$ cat config.mk
export PLATFORM = asap7
export DESIGN_NAME = bin_maxpool_stage_flat
export DESIGN_NICKNAME = d
export VERILOG_FILES = /design/src/rtl/bin_maxpool_stage_if.sv /design/src/rtl/bin_maxpool_stage.sv /design/src/flat_wrapper.sv
export SDC_FILE = /design/constraint.sdc
export NUM_CORES = 1
export LEC_CHECK = 0
export BUFFER_PORTS_ARGS = -buffer_cell BUFx2_ASAP7_75t_R
export CAP_MARGIN = 20
export CORE_MARGIN = 1
export CORE_UTILIZATION = 55
export CORNER = TC
export DETAILED_ROUTE_END_ITERATION = 10
export PLACE_DENSITY = 0.77
export RECOVER_POWER = 50
export SYNTH_ARGS = -nofsm -noshare
export SYNTH_HDL_FRONTEND = slang
export SYNTH_SLANG_ARGS = --single-unit
$ cat constraint.sdc
# times in ps, capacitances in fF
create_clock -name clk -period 670 [get_ports clk]
set_input_delay 33.5 -clock clk [delete_from_list [all_inputs] [get_ports clk]]
set_output_delay 33.5 -clock clk [all_outputs]
set_load 2 [all_outputs]
$ cat src/rtl/bin_maxpool_stage_if.sv
// Run/busy control plus SRAM read and write ports of the binary max-pool stage.
// master = the pool stage, slave = the controller / SRAM side.
interface bin_maxpool_stage_if #(
  parameter int ADDR_W = 12,
  parameter int DATA_W = 16
);
  logic              pool_run;
  logic              pool_busy;
  logic [ADDR_W-1:0] pool_sram_read_address;
  logic [DATA_W-1:0] sram_pool_read_data;
  logic [ADDR_W-1:0] pool_sram_write_address;
  logic [DATA_W-1:0] pool_sram_write_data;
  logic              pool_sram_write_enable;

  modport master (
    input  pool_run,
    input  sram_pool_read_data,
    output pool_busy,
    output pool_sram_read_address,
    output pool_sram_write_address,
    output pool_sram_write_data,
    output pool_sram_write_enable
  );

  modport slave (
    output pool_run,
    output sram_pool_read_data,
    input  pool_busy,
    input  pool_sram_read_address,
    input  pool_sram_write_address,
    input  pool_sram_write_data,
    input  pool_sram_write_enable
  );
endinterface

$ cat src/rtl/bin_maxpool_stage.sv
// Binary 2x2/stride-2 max-pool stage: streams conv frames from the feature SRAM
// and writes pooled frames (header + rows) to the output SRAM.
//
// state  | meaning
// IDLE   | waiting for pool_run, outputs held
// HDR    | header address presented (hdr_wait=0), header captured (hdr_wait=1)
// ROWA   | first cycle after header: pipeline fill; then capture even row 2k
// ROWB   | capture odd row 2k+1, pooled word written next cycle
// SKIP   | move read address past the unused last row of an odd frame
// TERM   | 16'h00FF terminator being written, busy drops next cycle
module bin_maxpool_stage #(
  parameter int ADDR_W = 12,
  parameter int DATA_W = 16,
  parameter int MAX_N  = 16
) (
  input  logic                 clk,
  input  logic                 reset_b,
  bin_maxpool_stage_if.master  bus
);
  // N comes from header[4:0], so dimension counters never need more than 5 bits.
  localparam int N_W = 5;

  typedef enum logic [2:0] {S_IDLE, S_HDR, S_ROWA, S_ROWB, S_SKIP, S_TERM} state_t;

  state_t            state, state_nxt;
  logic              hdr_wait, hdr_wait_nxt;
  logic              row_fill, row_fill_nxt;
  logic              busy, busy_nxt;
  logic              we, we_nxt;
  logic [ADDR_W-1:0] raddr, raddr_nxt;
  logic [ADDR_W-1:0] waddr, waddr_nxt;
  logic [ADDR_W-1:0] next_base, next_base_nxt;
  logic [DATA_W-1:0] wdata, wdata_nxt;
  logic [DATA_W-1:0] row_a, row_a_nxt;
  logic [N_W-1:0]    n_cur, n_nxt;
  logic [N_W-1:0]    m_cur, m_nxt;
  logic [N_W-1:0]    k_cur, k_nxt;

  logic [DATA_W-1:0] rdata;
  logic [N_W-1:0]    hdr_n;
  logic [N_W-1:0]    hdr_m;
  logic [N_W-1:0]    k_inc;
  logic [DATA_W-1:0] pooled;

  assign rdata = bus.sram_pool_read_data;
  assign hdr_n = (rdata[4:0] > N_W'(MAX_N)) ? N_W'(MAX_N) : rdata[4:0];
  assign hdr_m = hdr_n >> 1;
  assign k_inc = k_cur + N_W'(1);

  // OR over each 2x2 window of the held even row and the odd row arriving now.
  always_comb begin
    pooled = '0;
    for (int j = 0; j < DATA_W / 2; j++) begin
      if (j < int'(m_cur)) begin
        pooled[j] = row_a[2*j] | row_a[2*j+1] | rdata[2*j] | rdata[2*j+1];
      end
    end
  end

  // Next-state and next-output computation.
  always_comb begin
    state_nxt     = state;
    hdr_wait_nxt  = hdr_wait;
    row_fill_nxt  = row_fill;
    busy_nxt      = busy;
    we_nxt        = 1'b0;
    raddr_nxt     = raddr;
    // a write completes this cycle; the terminator write leaves the address on itself
    waddr_nxt     = (we && state != S_TERM) ? waddr + ADDR_W'(1) : waddr;
    next_base_nxt = next_base;
    wdata_nxt     = wdata;
    row_a_nxt     = row_a;
    n_nxt         = n_cur;
    m_nxt         = m_cur;
    k_nxt         = k_cur;

    case (state)
      S_IDLE: begin
        if (bus.pool_run) begin
          state_nxt    = S_HDR;
          hdr_wait_nxt = 1'b0;
          raddr_nxt    = '0;
          waddr_nxt    = '0;
          busy_nxt     = 1'b1;
        end
      end

      S_HDR: begin
        if (!hdr_wait) begin
          hdr_wait_nxt = 1'b1;
        end else begin
          hdr_wait_nxt = 1'b0;
          if (rdata == DATA_W'(16'h00FF)) begin
            we_nxt    = 1'b1;
            wdata_nxt = DATA_W'(16'h00FF);
            state_nxt = S_TERM;
          end else begin
            n_nxt         = hdr_n;
            m_nxt         = hdr_m;
            k_nxt         = '0;
            next_base_nxt = raddr + ADDR_W'(hdr_n) + ADDR_W'(1);
            we_nxt        = 1'b1;
            wdata_nxt     = {{(DATA_W-N_W){1'b0}}, hdr_m};
            if (hdr_m == '0) begin
              if (hdr_n == N_W'(1)) begin
                state_nxt = S_SKIP;
              end else begin
                raddr_nxt = raddr + ADDR_W'(1);
              end
            end else begin
              raddr_nxt    = raddr + ADDR_W'(1);
              row_fill_nxt = 1'b1;
              state_nxt    = S_ROWA;
            end
          end
        end
      end

      S_ROWA: begin
        raddr_nxt = raddr + ADDR_W'(1);
        if (row_fill) begin
          row_fill_nxt = 1'b0;
        end else begin
          row_a_nxt = rdata;
          state_nxt = S_ROWB;
        end
      end

      S_ROWB: begin
        we_nxt    = 1'b1;
        wdata_nxt = pooled;
        k_nxt     = k_inc;
        if (k_inc == m_cur) begin
          // even N: read address already sits on the next header
          state_nxt = n_cur[0] ? S_SKIP : S_HDR;
        end else begin
          raddr_nxt = raddr + ADDR_W'(1);
          state_nxt = S_ROWA;
        end
      end

      S_SKIP: begin
        raddr_nxt = next_base;
        state_nxt = S_HDR;
      end

      S_TERM: begin
        busy_nxt  = 1'b0;
        state_nxt = S_IDLE;
      end

      default: begin
        state_nxt = S_IDLE;
        busy_nxt  = 1'b0;
      end
    endcase
  end

  // State and output registers; reset aborts any run immediately.
  always_ff @(posedge clk or negedge reset_b) begin
    if (!reset_b) begin
      state     <= S_IDLE;
      hdr_wait  <= 1'b0;
      row_fill  <= 1'b0;
      busy      <= 1'b0;
      we        <= 1'b0;
      raddr     <= '0;
      waddr     <= '0;
      next_base <= '0;
      wdata     <= '0;
      row_a     <= '0;
      n_cur     <= '0;
      m_cur     <= '0;
      k_cur     <= '0;
    end else begin
      state     <= state_nxt;
      hdr_wait  <= hdr_wait_nxt;
      row_fill  <= row_fill_nxt;
      busy      <= busy_nxt;
      we        <= we_nxt;
      raddr     <= raddr_nxt;
      waddr     <= waddr_nxt;
      next_base <= next_base_nxt;
      wdata     <= wdata_nxt;
      row_a     <= row_a_nxt;
      n_cur     <= n_nxt;
      m_cur     <= m_nxt;
      k_cur     <= k_nxt;
    end
  end

  assign bus.pool_busy               = busy;
  assign bus.pool_sram_read_address  = raddr;
  assign bus.pool_sram_write_address = waddr;
  assign bus.pool_sram_write_data    = wdata;
  assign bus.pool_sram_write_enable  = we;
endmodule

$ cat src/flat_wrapper.sv
// flat-port wrapper written by rule: the top's interface ports become plain ports
module bin_maxpool_stage_flat 
#(
  parameter int ADDR_W = 12,
  parameter int DATA_W = 16,
  parameter int MAX_N  = 16
)
  (clk, reset_b, bus_pool_run, bus_sram_pool_read_data, bus_pool_busy, bus_pool_sram_read_address, bus_pool_sram_write_address, bus_pool_sram_write_data, bus_pool_sram_write_enable);
  bin_maxpool_stage_if #(.ADDR_W(ADDR_W), .DATA_W(DATA_W)) bus_i ();
  input  logic clk;
  input  logic reset_b;
  input wire logic [$bits(bus_i.pool_run)-1:0] bus_pool_run;
  input wire logic [$bits(bus_i.sram_pool_read_data)-1:0] bus_sram_pool_read_data;
  output wire logic [$bits(bus_i.pool_busy)-1:0] bus_pool_busy;
  output wire logic [$bits(bus_i.pool_sram_read_address)-1:0] bus_pool_sram_read_address;
  output wire logic [$bits(bus_i.pool_sram_write_address)-1:0] bus_pool_sram_write_address;
  output wire logic [$bits(bus_i.pool_sram_write_data)-1:0] bus_pool_sram_write_data;
  output wire logic [$bits(bus_i.pool_sram_write_enable)-1:0] bus_pool_sram_write_enable;
  assign bus_i.pool_run = bus_pool_run;
  assign bus_i.sram_pool_read_data = bus_sram_pool_read_data;
  assign bus_pool_busy = bus_i.pool_busy;
  assign bus_pool_sram_read_address = bus_i.pool_sram_read_address;
  assign bus_pool_sram_write_address = bus_i.pool_sram_write_address;
  assign bus_pool_sram_write_data = bus_i.pool_sram_write_data;
  assign bus_pool_sram_write_enable = bus_i.pool_sram_write_enable;
  bin_maxpool_stage #(.ADDR_W(ADDR_W), .DATA_W(DATA_W), .MAX_N(MAX_N)) u_core (.clk(clk), .reset_b(reset_b), .bus(bus_i));
endmodule
Word level (Yosys, flattened, before mapping)
Cells that the tools add are included.
{"block": "word_totals", "word_cells": 132, "output_inout_bits": 42, "input_bits": 19, "reg_bits": 85}
{"block": "classes", "n_eq_ne": 16, "bitwise_logic": 27, "n_mux": 45, "reduce_logical": 17, "addsub": 5, "n_lt_le_gt_ge": 9}
{"op": "two-way mux 12 bit", "n": 9}
{"op": "one-hot mux 12 bit (5 select lines)", "n": 1}
{"op": "adder 12 x 1 -> 12 bit, second input constant", "n": 3}
{"op": "one-hot mux 16 bit (2 select lines)", "n": 1}
{"op": "two-way mux 3 bit", "n": 8}
{"op": "bitwise OR 1 bit", "n": 24}
{"op": "equality test 16 x 8 -> 1 bit, second input constant", "n": 1}
{"op": "less-than comparator 3 x 4 -> 1 bit, first input constant", "n": 4}
{"op": "two-way mux 16 bit", "n": 1}
{"op": "two-way mux 1 bit", "n": 15}
{"op": "two-way mux 5 bit", "n": 3}
{"op": "one-hot mux 3 bit (5 select lines)", "n": 1}
{"op": "adder 12 x 5 -> 12 bit", "n": 1}
{"op": "inequality test 2 bit, second input constant", "n": 5}
{"op": "one-hot mux 5 bit (2 select lines)", "n": 1}
{"op": "less-than comparator 1 x 4 -> 1 bit, first input constant", "n": 2}
{"op": "less-than comparator 2 x 4 -> 1 bit, first input constant", "n": 2}
{"op": "two-way mux 8 bit", "n": 1}
{"op": "one-hot mux 1 bit (2 select lines)", "n": 4}
{"op": "AND reduction 2 bit", "n": 4}
{"op": "AND reduction 4 bit", "n": 2}
{"op": "equality test 3 x 2 -> 1 bit, second input constant", "n": 2}
{"op": "inequality test 3 bit, second input constant", "n": 2}
{"op": "AND reduction 3 bit", "n": 2}
{"op": "16 further kinds", "n": 20}

Depth between registers and ports, before layout
Gate-level depths: netlist (run 1).
{"block": "depth", "ltp_word": 8, "mapped_depth": 10, "depth_no_buf": 9}

Worst setup path before layout (run 1)
OpenSTA, ideal clock, no wires.
{"block": "synth_path", "path_kind": "register to register", "startpoint": "register u_core.raddr[0], in the netlist u_core.bus.pool_sram_read_address[0]", "endpoint": "register u_core.next_base[10]", "t_arrival_ps": 349.1, "synth_period_minus_slack_ps": 357.7, "required_time_ps": 661.4, "path_stages_with_launch": 11, "path_buffers": 1, "setup_time_ps": 8.6, "path_slack_ps": 312.3, "cell_sequence": "DFFASRHQNx1 BUFx2 INVx1 AO21x1 FAx1 OA31x2 OA31x2 OA21x2 OR3x1 XNOR2x2 AO21x1"}
{"block": "synth_via", "elab_chain_len": 2}
{"element": "start: declaration", "line_no": "bin_maxpool_stage.sv:30", "text": "logic [ADDR_W-1:0] raddr, raddr_nxt;"}
{"element": "start signal: assignment", "line_no": "bin_maxpool_stage.sv:181", "text": "raddr <= raddr_nxt;"}
{"element": "adder 12 x 5 -> 12 bit", "line_no": "bin_maxpool_stage.sv:101", "text": "next_base_nxt = raddr + ADDR_W'(hdr_n) + ADDR_W'(1);"}
{"element": "adder 12 x 1 -> 12 bit", "line_no": "bin_maxpool_stage.sv:101"}
{"element": "end signal: assignment", "line_no": "bin_maxpool_stage.sv:183", "text": "next_base <= next_base_nxt;"}
{"element": "end: declaration", "line_no": "bin_maxpool_stage.sv:32", "text": "logic [ADDR_W-1:0] next_base, next_base_nxt;"}
No other way between the ends.
A chain may end at the register's enable or synchronous reset.

Final worst setup path (run 1)
{"block": "layout_path", "startpoint": "register u_core.state[2]", "endpoint": "register u_core.raddr[0], in the netlist u_core.bus.pool_sram_read_address[0]"}
{"block": "layout_via", "elab_chain_len": 3, "elab_cells_between_ends": 13, "cone_classes": "eq/ne: 9; mux: 1; reduce/logical: 3"}
{"element": "start: declaration", "line_no": "bin_maxpool_stage.sv:25", "text": "state_t state, state_nxt;"}
{"element": "start signal: assignment", "line_no": "bin_maxpool_stage.sv:176", "text": "state <= state_nxt;"}
{"element": "equality test 3 x 1 -> 1 bit, or another cell as far along", "line_no": "bin_maxpool_stage.sv:77", "text": "case (state)"}
{"element": "inequality test 3 bit (no source line), or another cell as far along"}
{"element": "AND reduction 6 bit (no source line)"}
Several ways; a longest one is shown, not always the timed one.

==> results_dict.tcl, run 1 <==
set metrics [dict create \
    status "complete, no violations" \
    crit_slowest_cell "DFFASRHQNx1" \
    post-place-cells 703 \
    syn_to_final_growth_pct 14.92 \
    drt_first_pass_iters 4 \
    p_per_area_nw_per_um2 9208 \
    synthCells 518 \
    pre_cts_slack_ps 277.2 \
    drt-initial-drc-count 116 \
    cts_buffer_depth 2 \
    finalInstanceArea_um2 80.28 \
    fin_cells 734 \
    synth_top_flop_cell "DFFASRHQNx1" \
    hpwl_um 982.9 \
    crit_buf_inv 1 \
    netlist-cell-type-count 40 \
    worstSetupPathType "reg -> reg" \
    place_area_um2 77.27 \
    cpLargestDelayFamily "simple AND/OR/NAND/NOR gates" \
    initial_core_util 0.5618 \
    setup_slack_ps 280.6 \
    tightest_slew_ps 196.5 \
    cts_sinks 77 \
    hold_buffers 14 \
    cts_setup_buffers 0 \
    slowest_delay_ps 91 \
    synth_seq_cells 77 \
    fin_nets 668 \
    htree_levels 3 \
    avgSynthCellArea_um2 0.1349 \
    port_buffers 52 \
    crit_path_max_fanout 17 \
    startpoint_type "flop" \
    fmax_mhz 2568 \
    cp.required_ps 716 \
    clk_pin_slew_worst_paths_ps 24 \
    grt_pass1_wl_um 2248 \
    synthArstFlopShare 1.000 \
    cts_buffers 9 \
    core_area_um2 124.3 \
    die_w_um 13.27 \
    dieArea_um2 176.1 \
    gp_congestion 0.5916 \
    drc 0 \
    ant_nets 0 \
    num_rows 41 \
    end_kind "flop" \
    finalSetupViolCount 0 \
    dieHeight_um 13.27 \
    clock-root-buffer "BUFx4" \
    final_util 0.6456 \
    wl_m4_um 126 \
    route.m3.wl_um 676 \
    leakage_uw 0.05387 \
    hold_class "in -> reg" \
    finalHoldViolCount 0 \
    syn_area_um2 69.85 \
    grt_pass1_vias 4651 \
    slew_viol_final 0 \
    peakVddDrop_uv 4058 \
    arrival_ps 435 \
    m2_length_um 516 \
    finClkSkew_ps 4.752 \
    viasPerCell 7.003 \
    vias 5140 \
    cts_resized 0 \
    ys_seq_area_frac 0.4179 \
    yosysWarningCount 1 \
    drt-total-wl_um 1361 \
    clock_latency_ps 64 \
    cap_violations 0 \
    tns_ps 0 \
    rsz0062_at_grt "no" \
    fin_crit_sh 0.5811 \
    grt_max_degree 78 \
    io_pins 61 \
    slew_headroom 0.3861 \
    period_minus_slack_ps 389.4 \
    gr-total-overflow 0 \
    grt_use_total 0.09689 \
    crit_path_cell_trace "INVx1 -> OR3x1 -> AO211x2 -> AND2x4 -> OA211x2 -> AOI21x1" \
    cts_tree "done" \
    drive_above_1_share 0.2776 \
    insertedDiodeCount 0 \
    post_drt_wl_per_cell_um 1.854 \
]
## registers in the layout, indices dropped and copies added, names as in the netlist
signal	count
u_core.row_a	16
u_core.bus.pool_sram_read_address	12
u_core.bus.pool_sram_write_address	12
u_core.next_base	12
u_core.bus.pool_sram_write_data	8
u_core.k_cur	5
u_core.m_cur	4
u_core.state	3
u_core.bus.pool_busy	1
u_core.bus.pool_sram_write_enable	1
u_core.hdr_wait	1
u_core.n_cur	1
u_core.row_fill	1
## stage by stage
step	hold WS (ps)	power, uW
after CTS	4.440	737.7
after detailed placement	57.99	642.3
final	5.688	739.2
after global routing	0.8839	766.5
after global placement	57.58	636.3
after floorplan	12.34	596.9
## placed cells by master, fill, tap and decap left out, types with 14 or more instances in the layout
cell type,Yosys,final
NAND2x1,22,22
AO21x1,46,46
INVx1,73,73
BUFx2,32,69
OR3x1,35,35
OAI21x1,15,15
DFFASRHQNx1,77,77
NOR2x1,40,40
AO32x1,14,14
AND2x2,25,25
OA21x2,20,20
AND3x1,31,31
TIEHIx1,1,77
## where the power goes
part / leakage, uW / internal, uW / switching [uW]
logic: 0.0388 / 186 / 192
clock network: 0.00239 / 48.9 / 46.5
registers: 0.0126 / 198 / 68.4
## worst register-to-register path: stages, from the launching register on
cell and delay, ps:
DFFASRHQNx1 91, INVx1 44, OR3x1 79, AO211x2 53
AND2x4 43, OA211x2 49, AOI21x1 14
## Yosys cell counts (7+ instances only)
| cell type | n | area share |
|---|---|---|
| OR3x1 | 35 | 0.044 |
| AO32x1 | 14 | 0.023 |
| BUFx2 | 32 | 0.033 |
| OA21x2 | 20 | 0.029 |
| INVx1 | 73 | 0.046 |
| OR4x1 | 7 | 0.010 |
| NAND2x1 | 22 | 0.028 |
| NOR2x1 | 40 | 0.050 |
| OR2x2 | 13 | 0.016 |
| AOI21x1 | 9 | 0.015 |
| AND2x2 | 25 | 0.031 |
| DFFASRHQNx1 | 77 | 0.42 |
| OAI21x1 | 15 | 0.025 |
| AND3x1 | 31 | 0.039 |
| AO21x1 | 46 | 0.058 |
| XNOR2x2 | 13 | 0.030 |
## logic make-up (layout without fill, tap and decap cells)
group | count (synthesis) | count (layout) | synth area share
simple gates | 183 | 183 | 0.2382
compound gates | 133 | 133 | 0.2219
buf+inv | 106 | 157 | 0.08119
flops | 77 | 77 | 0.4179
xor+xnor | 16 | 16 | 0.03674
other cells | 2 | 85 | 0.001252
fa+ha+maj | 1 | 1 | 0.002922
## path summary, 6_finish.rpt
check                      slack, ps                                           endpoint  cells after the start                                      startpoint
min                                6                       u_core.row_a[13]$_DFFE_PN0P_                      3                     bus_sram_pool_read_data[13]
max                              281   u_core.bus.pool_sram_read_address[0]$_DFFE_PN0P_                      6                     u_core.state[2]$_DFFE_PN0P_
max reg2reg                      281   u_core.bus.pool_sram_read_address[0]$_DFFE_PN0P_                      6                     u_core.state[2]$_DFFE_PN0P_
min in group asynchronous         21  u_core.bus.pool_sram_read_address[11]$_DFFE_PN0P_                      3                                         reset_b
max in group asynchronous        494                        u_core.row_a[0]$_DFFE_PN0P_                      4                                         reset_b
min reg2reg                       57     u_core.bus.pool_sram_write_data[4]$_DFFE_PN0P_                      1  u_core.bus.pool_sram_write_data[4]$_DFFE_PN0P_
## per-layer routing
metal	part of all wire	GRT usage	up-vias
M1	-	-	1922
M2	0.38	0.2329	2840
M3	0.50	0.1885	326
M4	0.093	0.02361	52
M5	0.030	0.03193	0
M6	0	0	0
M7	0	0	-
## final cells by class
cell class                      count  area, um^2
Clock buffer                       13       1.706
Clock inverter                      2      0.1458
Fill cell                         671       44.06
Inverter                           73       3.193
Multi-Input combinational cell    333       34.90
Sequential cell                    77       29.19
Tap cell                           82       2.391
Tie cell                           85       3.718
Timing Repair Buffer               69       5.030
No activity file was read; power rests on OpenSTA's default activity.
==> run 2, diff against run 1 <==
==> constraint.sdc (replaced) <==
# times in ps, capacitances in fF
create_clock -name clk -period 360 [get_ports clk]
set_input_delay 18 -clock clk [delete_from_list [all_inputs] [get_ports clk]]
set_output_delay 18 -clock clk [all_outputs]
set_load 2 [all_outputs]
==> results_dict.tcl, run 2 (synthesized netlist as in run 1, its figures left out) <==
set metrics [dict create \
    status "complete, no violations" \
    leakage_uw 0.05726 \
    hold_end "u_core.row_a[13]$_DFFE_PN0P_" \
    setup_slack_ps 20.81 \
    p_per_area_nw_per_um2 16850 \
    finalHoldViolCount 0 \
    crit_path_max_fanout 4 \
    rr_startpoint "u_core.bus.pool_sram_read_address[0]$_DFFE_PN0P_" \
    hold_start "bus_sram_pool_read_data[13]" \
    rsz0062_at_grt "no" \
    clk_pin_slew_worst_paths_ps 25 \
    dieArea_um2 176.1 \
    period_minus_slack_ps 339.2 \
    hpwl_um 1023 \
    port_buffers 52 \
    clock_latency_ps 64 \
    viasPerCell 6.829 \
    final_cell_mix "BUFx2, DFFASRHQNx1, TIEHIx1" \
    fin_nets 703 \
    num_rows 41 \
    die_w_um 13.27 \
    syn_to_final_growth_pct 18.81 \
    grt_pass1_wl_um 2304 \
    place_area_um2 78.97 \
    r2r_slack_ps 21 \
    slew_headroom 0.4243 \
    grt_max_degree 40 \
    grt_pass1_vias 4973 \
    gr-total-overflow 0 \
    ant_nets 0 \
    largest_register_ffs 16 \
    htree_levels 3 \
    cts_sinks 77 \
    cts_buffers 9 \
    cp.required_ps 406 \
    hold_slack_ps 6.597 \
    pre_cts_slack_ps 25.64 \
    drc 0 \
    post_drt_wl_per_cell_um 1.796 \
    tightest_slew_ps 184.2 \
    vias 5258 \
    slew_viol_final 0 \
    end_kind "flop" \
    initial_core_util 0.5618 \
    final_common_cell "BUFx2" \
    r2r_end "u_core.next_base[10]$_DFFE_PN0P_" \
    hold-path-cell-count 4 \
    insertedDiodeCount 0 \
    finalInstanceArea_um2 82.99 \
    cts_tree "done" \
    drt_first_pass_iters 4 \
    cts_setup_buffers 0 \
    largest-register "u_core.row_a" \
    cap_violations 0 \
    fmax_mhz 2948 \
    core_area_um2 124.3 \
    drt-initial-drc-count 106 \
    grt_use_total 0.09875 \
    dieHeight_um 13.27 \
    hold_class "in -> reg" \
    finalSetupViolCount 0 \
    peakVddDrop_uv 6814 \
    drive_above_1_share 0.3154 \
    clock-root-buffer "BUFx4" \
    arrival_ps 386 \
    finClkSkew_ps 4.203 \
    r2r.worst_path.cells 9 \
    drt-total-wl_um 1383 \
    io_pins 61 \
    worstSetupPathType "reg -> reg" \
    startpoint_type "flop" \
    cts_buffer_depth 2 \
    gp_congestion 0.5502 \
    fin_crit_sh 0.9422 \
    tns_ps 0 \
]
run 2: critical path: stages, from the launching register on:
cell         delay, ps
DFFASRHQNx1         64
INVx1               24
AO21x1              27
FAx1                37
OA31x2              36
OA31x2              25
OA21x2              29
OR3x1               32
XNOR2x2             29
AO21x1              18
run 2: area by class of cell:
cell class	instances	area (um^2)
Inverter	73	3.193
Timing Repair Buffer	104	7.902
Clock buffer	11	1.298
Fill cell	676	41.35
Tap cell	82	2.391
Sequential cell	77	29.19
Clock inverter	5	0.3937
Tie cell	85	3.718
Multi-Input combinational cell	333	34.90
run 2: how the worst max path moves through the flow:
stage	startpoint	endpoint	slack (ps)	depth (start not counted)
detailed placement	u_core.bus.pool_sram_read_address[0]$_DFFE_PN0P_	u_core.next_base[10]$_DFFE_PN0P_	26	9
CTS	u_core.bus.pool_sram_read_address[0]$_DFFE_PN0P_	u_core.next_base[10]$_DFFE_PN0P_	21	9
floorplan	u_core.bus.pool_sram_read_address[0]$_DFFE_PN0P_	u_core.next_base[10]$_DFFE_PN0P_	2	10
global route	u_core.bus.pool_sram_read_address[0]$_DFFE_PN0P_	u_core.next_base[10]$_DFFE_PN0P_	11	9
finish	u_core.bus.pool_sram_read_address[0]$_DFFE_PN0P_	u_core.next_base[10]$_DFFE_PN0P_	21	9
global placement	u_core.bus.pool_sram_read_address[0]$_DFFE_PN0P_	u_core.next_base[10]$_DFFE_PN0P_	31	9
run 2: report_power, final:
| group | switching, uW | internal (uW) | total (uW) | leakage, uW |
|---|---|---|---|---|
| sequential | 102 | 369 | 471 | 0.0126 |
| combinational | 388 | 376 | 764 | 0.0426 |
| clock | 92.0 | 72.0 | 164 | 0.00205 |
| total | 582 | 816 | 1400 | 0.0573 |
run 2: repair_timing:
| item | in CTS | in global routing |
|---|---|---|
| endpoints found under the hold margin | 53 | 0 |
| hold buffers | 33 | 0 |
| gates resized for setup | 0 | 0 |
run 2: per-stage QoR:
step	utilization	cells	total power [uW]
4_1_cts	0.6680	770	1397
6_report	0.6674	770	1398
3_5_place_dp	0.6351	721	1230
5_1_grt	0.6674	770	1453
3_3_place_gp	0.6351	721	1219
2_1_floorplan	-	601	1111
run 2: per-layer routing:
layer	routed length, um	global-route usage	share of wire	vias to the layer above
M4	159	0.02586	0.11	41
M5	33	0.02960	0.024	0
M2	499	0.2298	0.36	2837
M7	0	0	0	-
M6	0	0	0	0
M3	691	0.1991	0.50	387
M1	-	-	-	1993
==> run 3, diff against run 2 <==
--- a/config.mk
+++ b/config.mk
@@ -11,7 +11,8 @@
 export CORE_UTILIZATION = 55
 export CORNER = TC
 export DETAILED_ROUTE_END_ITERATION = 10
-export PLACE_DENSITY = 0.77
+export MAX_ROUTING_LAYER = M5
+export PLACE_DENSITY = 0.8
 export RECOVER_POWER = 50
 export SYNTH_ARGS = -nofsm -noshare
 export SYNTH_HDL_FRONTEND = slang
==> results_dict.tcl, run 3 (synthesized netlist as in run 1, its figures left out) <==
set metrics [dict create \
    largest-register "u_core.row_a" \
    rsz0062_at_grt "no" \
    leakage_uw 0.05698 \
    crit_slowest_cell "DFFASRHQNx1" \
    slew_viol_final 0 \
    grtUsagem3 0.1959 \
    final_common_cell "BUFx2" \
    cts_buffer_depth 2 \
    drive_above_1_share 0.3134 \
    r2r.worst_path.cells 9 \
    io_pins 61 \
    cts_setup_buffers 0 \
    tns_ps 0 \
    gp_congestion 0.6067 \
    groute.layer.m4.usage 0.02361 \
    drt-initial-drc-count 146 \
    grt.m2_usage 0.2302 \
    cts_buffers 9 \
    finClkSkew_ps 4.648 \
    hold_class "in -> reg" \
    post_drt_wl_per_cell_um 1.790 \
    fmax_mhz 2916 \
    dieHeight_um 13.27 \
    crit_buf_inv 1 \
    clock-root-buffer "BUFx4" \
    slew_headroom 0.4534 \
    fin_crit_sh 0.9524 \
    fillers 653 \
    final_cell_mix "BUFx2, DFFASRHQNx1, TIEHIx1" \
    viasPerCell 6.854 \
    num_rows 41 \
    insertedDiodeCount 0 \
    clk_pin_slew_worst_paths_ps 25 \
    seqCellArea_um2 29.19 \
    finalSetupViolCount 0 \
    dieArea_um2 176.1 \
    initial_core_util 0.5618 \
    grt_use_total 0.1273 \
    gr-total-overflow 0 \
    crit_path_cell_trace "INVx1 -> AO21x1 -> FAx1 -> OA31x2 -> OA31x2 -> OA21x2 -> OR3x1 -> XNOR2x2 -> AO21x1" \
    status "complete, no violations" \
    setup_slack_ps 17.12 \
    startpoint_type "flop" \
    grt_pass1_wl_um 2281 \
    syn_to_final_growth_pct 18.47 \
    htree_levels 3 \
    r2r_slack_ps 17 \
    ant_nets 0 \
    multi_input_area_um2 34.90 \
    peakVddDrop_uv 7472 \
    crit_path_max_fanout 4 \
    pre_cts_slack_ps 21.62 \
    end_kind "flop" \
    period_minus_slack_ps 342.9 \
    cap_violations 0 \
    largest_register_ffs 16 \
    crit_cells 9 \
    core_area_um2 124.3 \
    grt_max_degree 40 \
    p_per_area_nw_per_um2 16830 \
    clock_latency_ps 65 \
    hpwl_um 991.3 \
    die_w_um 13.27 \
    drt-total-wl_um 1375 \
    slowest_delay_ps 64 \
    hold-path-cell-count 4 \
    fin_nets 701 \
    cts_tree "done" \
    cpLargestDelayFamily "compound AO/OA/AOI/OAI gates" \
    vias 5264 \
    grt_pass1_vias 4878 \
    port_buffers 52 \
    cp.required_ps 406 \
    drt_first_pass_iters 4 \
    arrival_ps 389 \
    finalHoldViolCount 0 \
    drc 0 \
    cts_sinks 77 \
    worstSetupPathType "reg -> reg" \
    grt-busiest-layer "M2" \
    tightest_slew_ps 174.9 \
]
==> run 3: routing by layer <==
layer  up-vias  routed length [um]
M2        2846                 505
M5           0                  37
M3         386                 690
M6           0                   0
M1        1989                   -
M4          43                 142
M7           -                   0
==> run 3: worst register-to-register path, stage by stage, from the launching register on <==
cell	delay, ps
DFFASRHQNx1	64
INVx1	25
AO21x1	28
FAx1	38
OA31x2	37
OA31x2	25
OA21x2	30
OR3x1	32
XNOR2x2	29
AO21x1	18
==> run 3: through the flow <==
| step | hold slack, ps | utilization | power, uW | std cells | cell area (um^2) |
|---|---|---|---|---|---|
| floorplan | -3.163 | - | 1111 | 601 | 73.48 |
| global placement | 44.45 | 0.6351 | 1217 | 721 | 78.97 |
| detailed placement | 45.14 | 0.6351 | 1229 | 721 | 78.97 |
| CTS | 4.157 | 0.6662 | 1391 | 768 | 82.83 |
| global route | 3.155 | 0.6656 | 1444 | 768 | 82.76 |
| finish | 6.975 | 0.6656 | 1393 | 768 | 82.76 |
==> run 3: area by class of cell <==
type                            count  share of cell area
Tap cell                           82             0.02889
Multi-Input combinational cell    333              0.4218
Timing Repair Buffer              102             0.09373
Sequential cell                    77              0.3527
Clock buffer                       11             0.01445
Clock inverter                      5            0.004933
Inverter                           73             0.03858
Tie cell                           85             0.04493
==> run 3: timing repair <==
action / CTS / global route
gates resized for setup: 0 / 0
hold buffers: 31 / 0
endpoints found under the hold margin: 52 / 0
==> run 3: power breakdown <==
part           switching [uW]  internal [uW]  leakage, uW  total (uW)
registers                 102            368       0.0126         470
clock network            92.3           65.7      0.00191         158
logic                     390            375       0.0424         765
==> run 3: worst paths after layout <==
kind,startpoint,endpoint
min in group asynchronous,reset_b,u_core.bus.pool_sram_read_address[1]$_DFFE_PN0P_
worst max-delay path,u_core.bus.pool_sram_read_address[0]$_DFFE_PN0P_,u_core.next_base[10]$_DFFE_PN0P_
worst min register to register,u_core.bus.pool_sram_write_data[5]$_DFFE_PN0P_,u_core.bus.pool_sram_write_data[5]$_DFFE_PN0P_
max in group asynchronous,reset_b,u_core.k_cur[4]$_DFFE_PN0P_
worst min-delay path,bus_sram_pool_read_data[8],u_core.row_a[8]$_DFFE_PN0P_
worst max register to register,u_core.bus.pool_sram_read_address[0]$_DFFE_PN0P_,u_core.next_base[10]$_DFFE_PN0P_
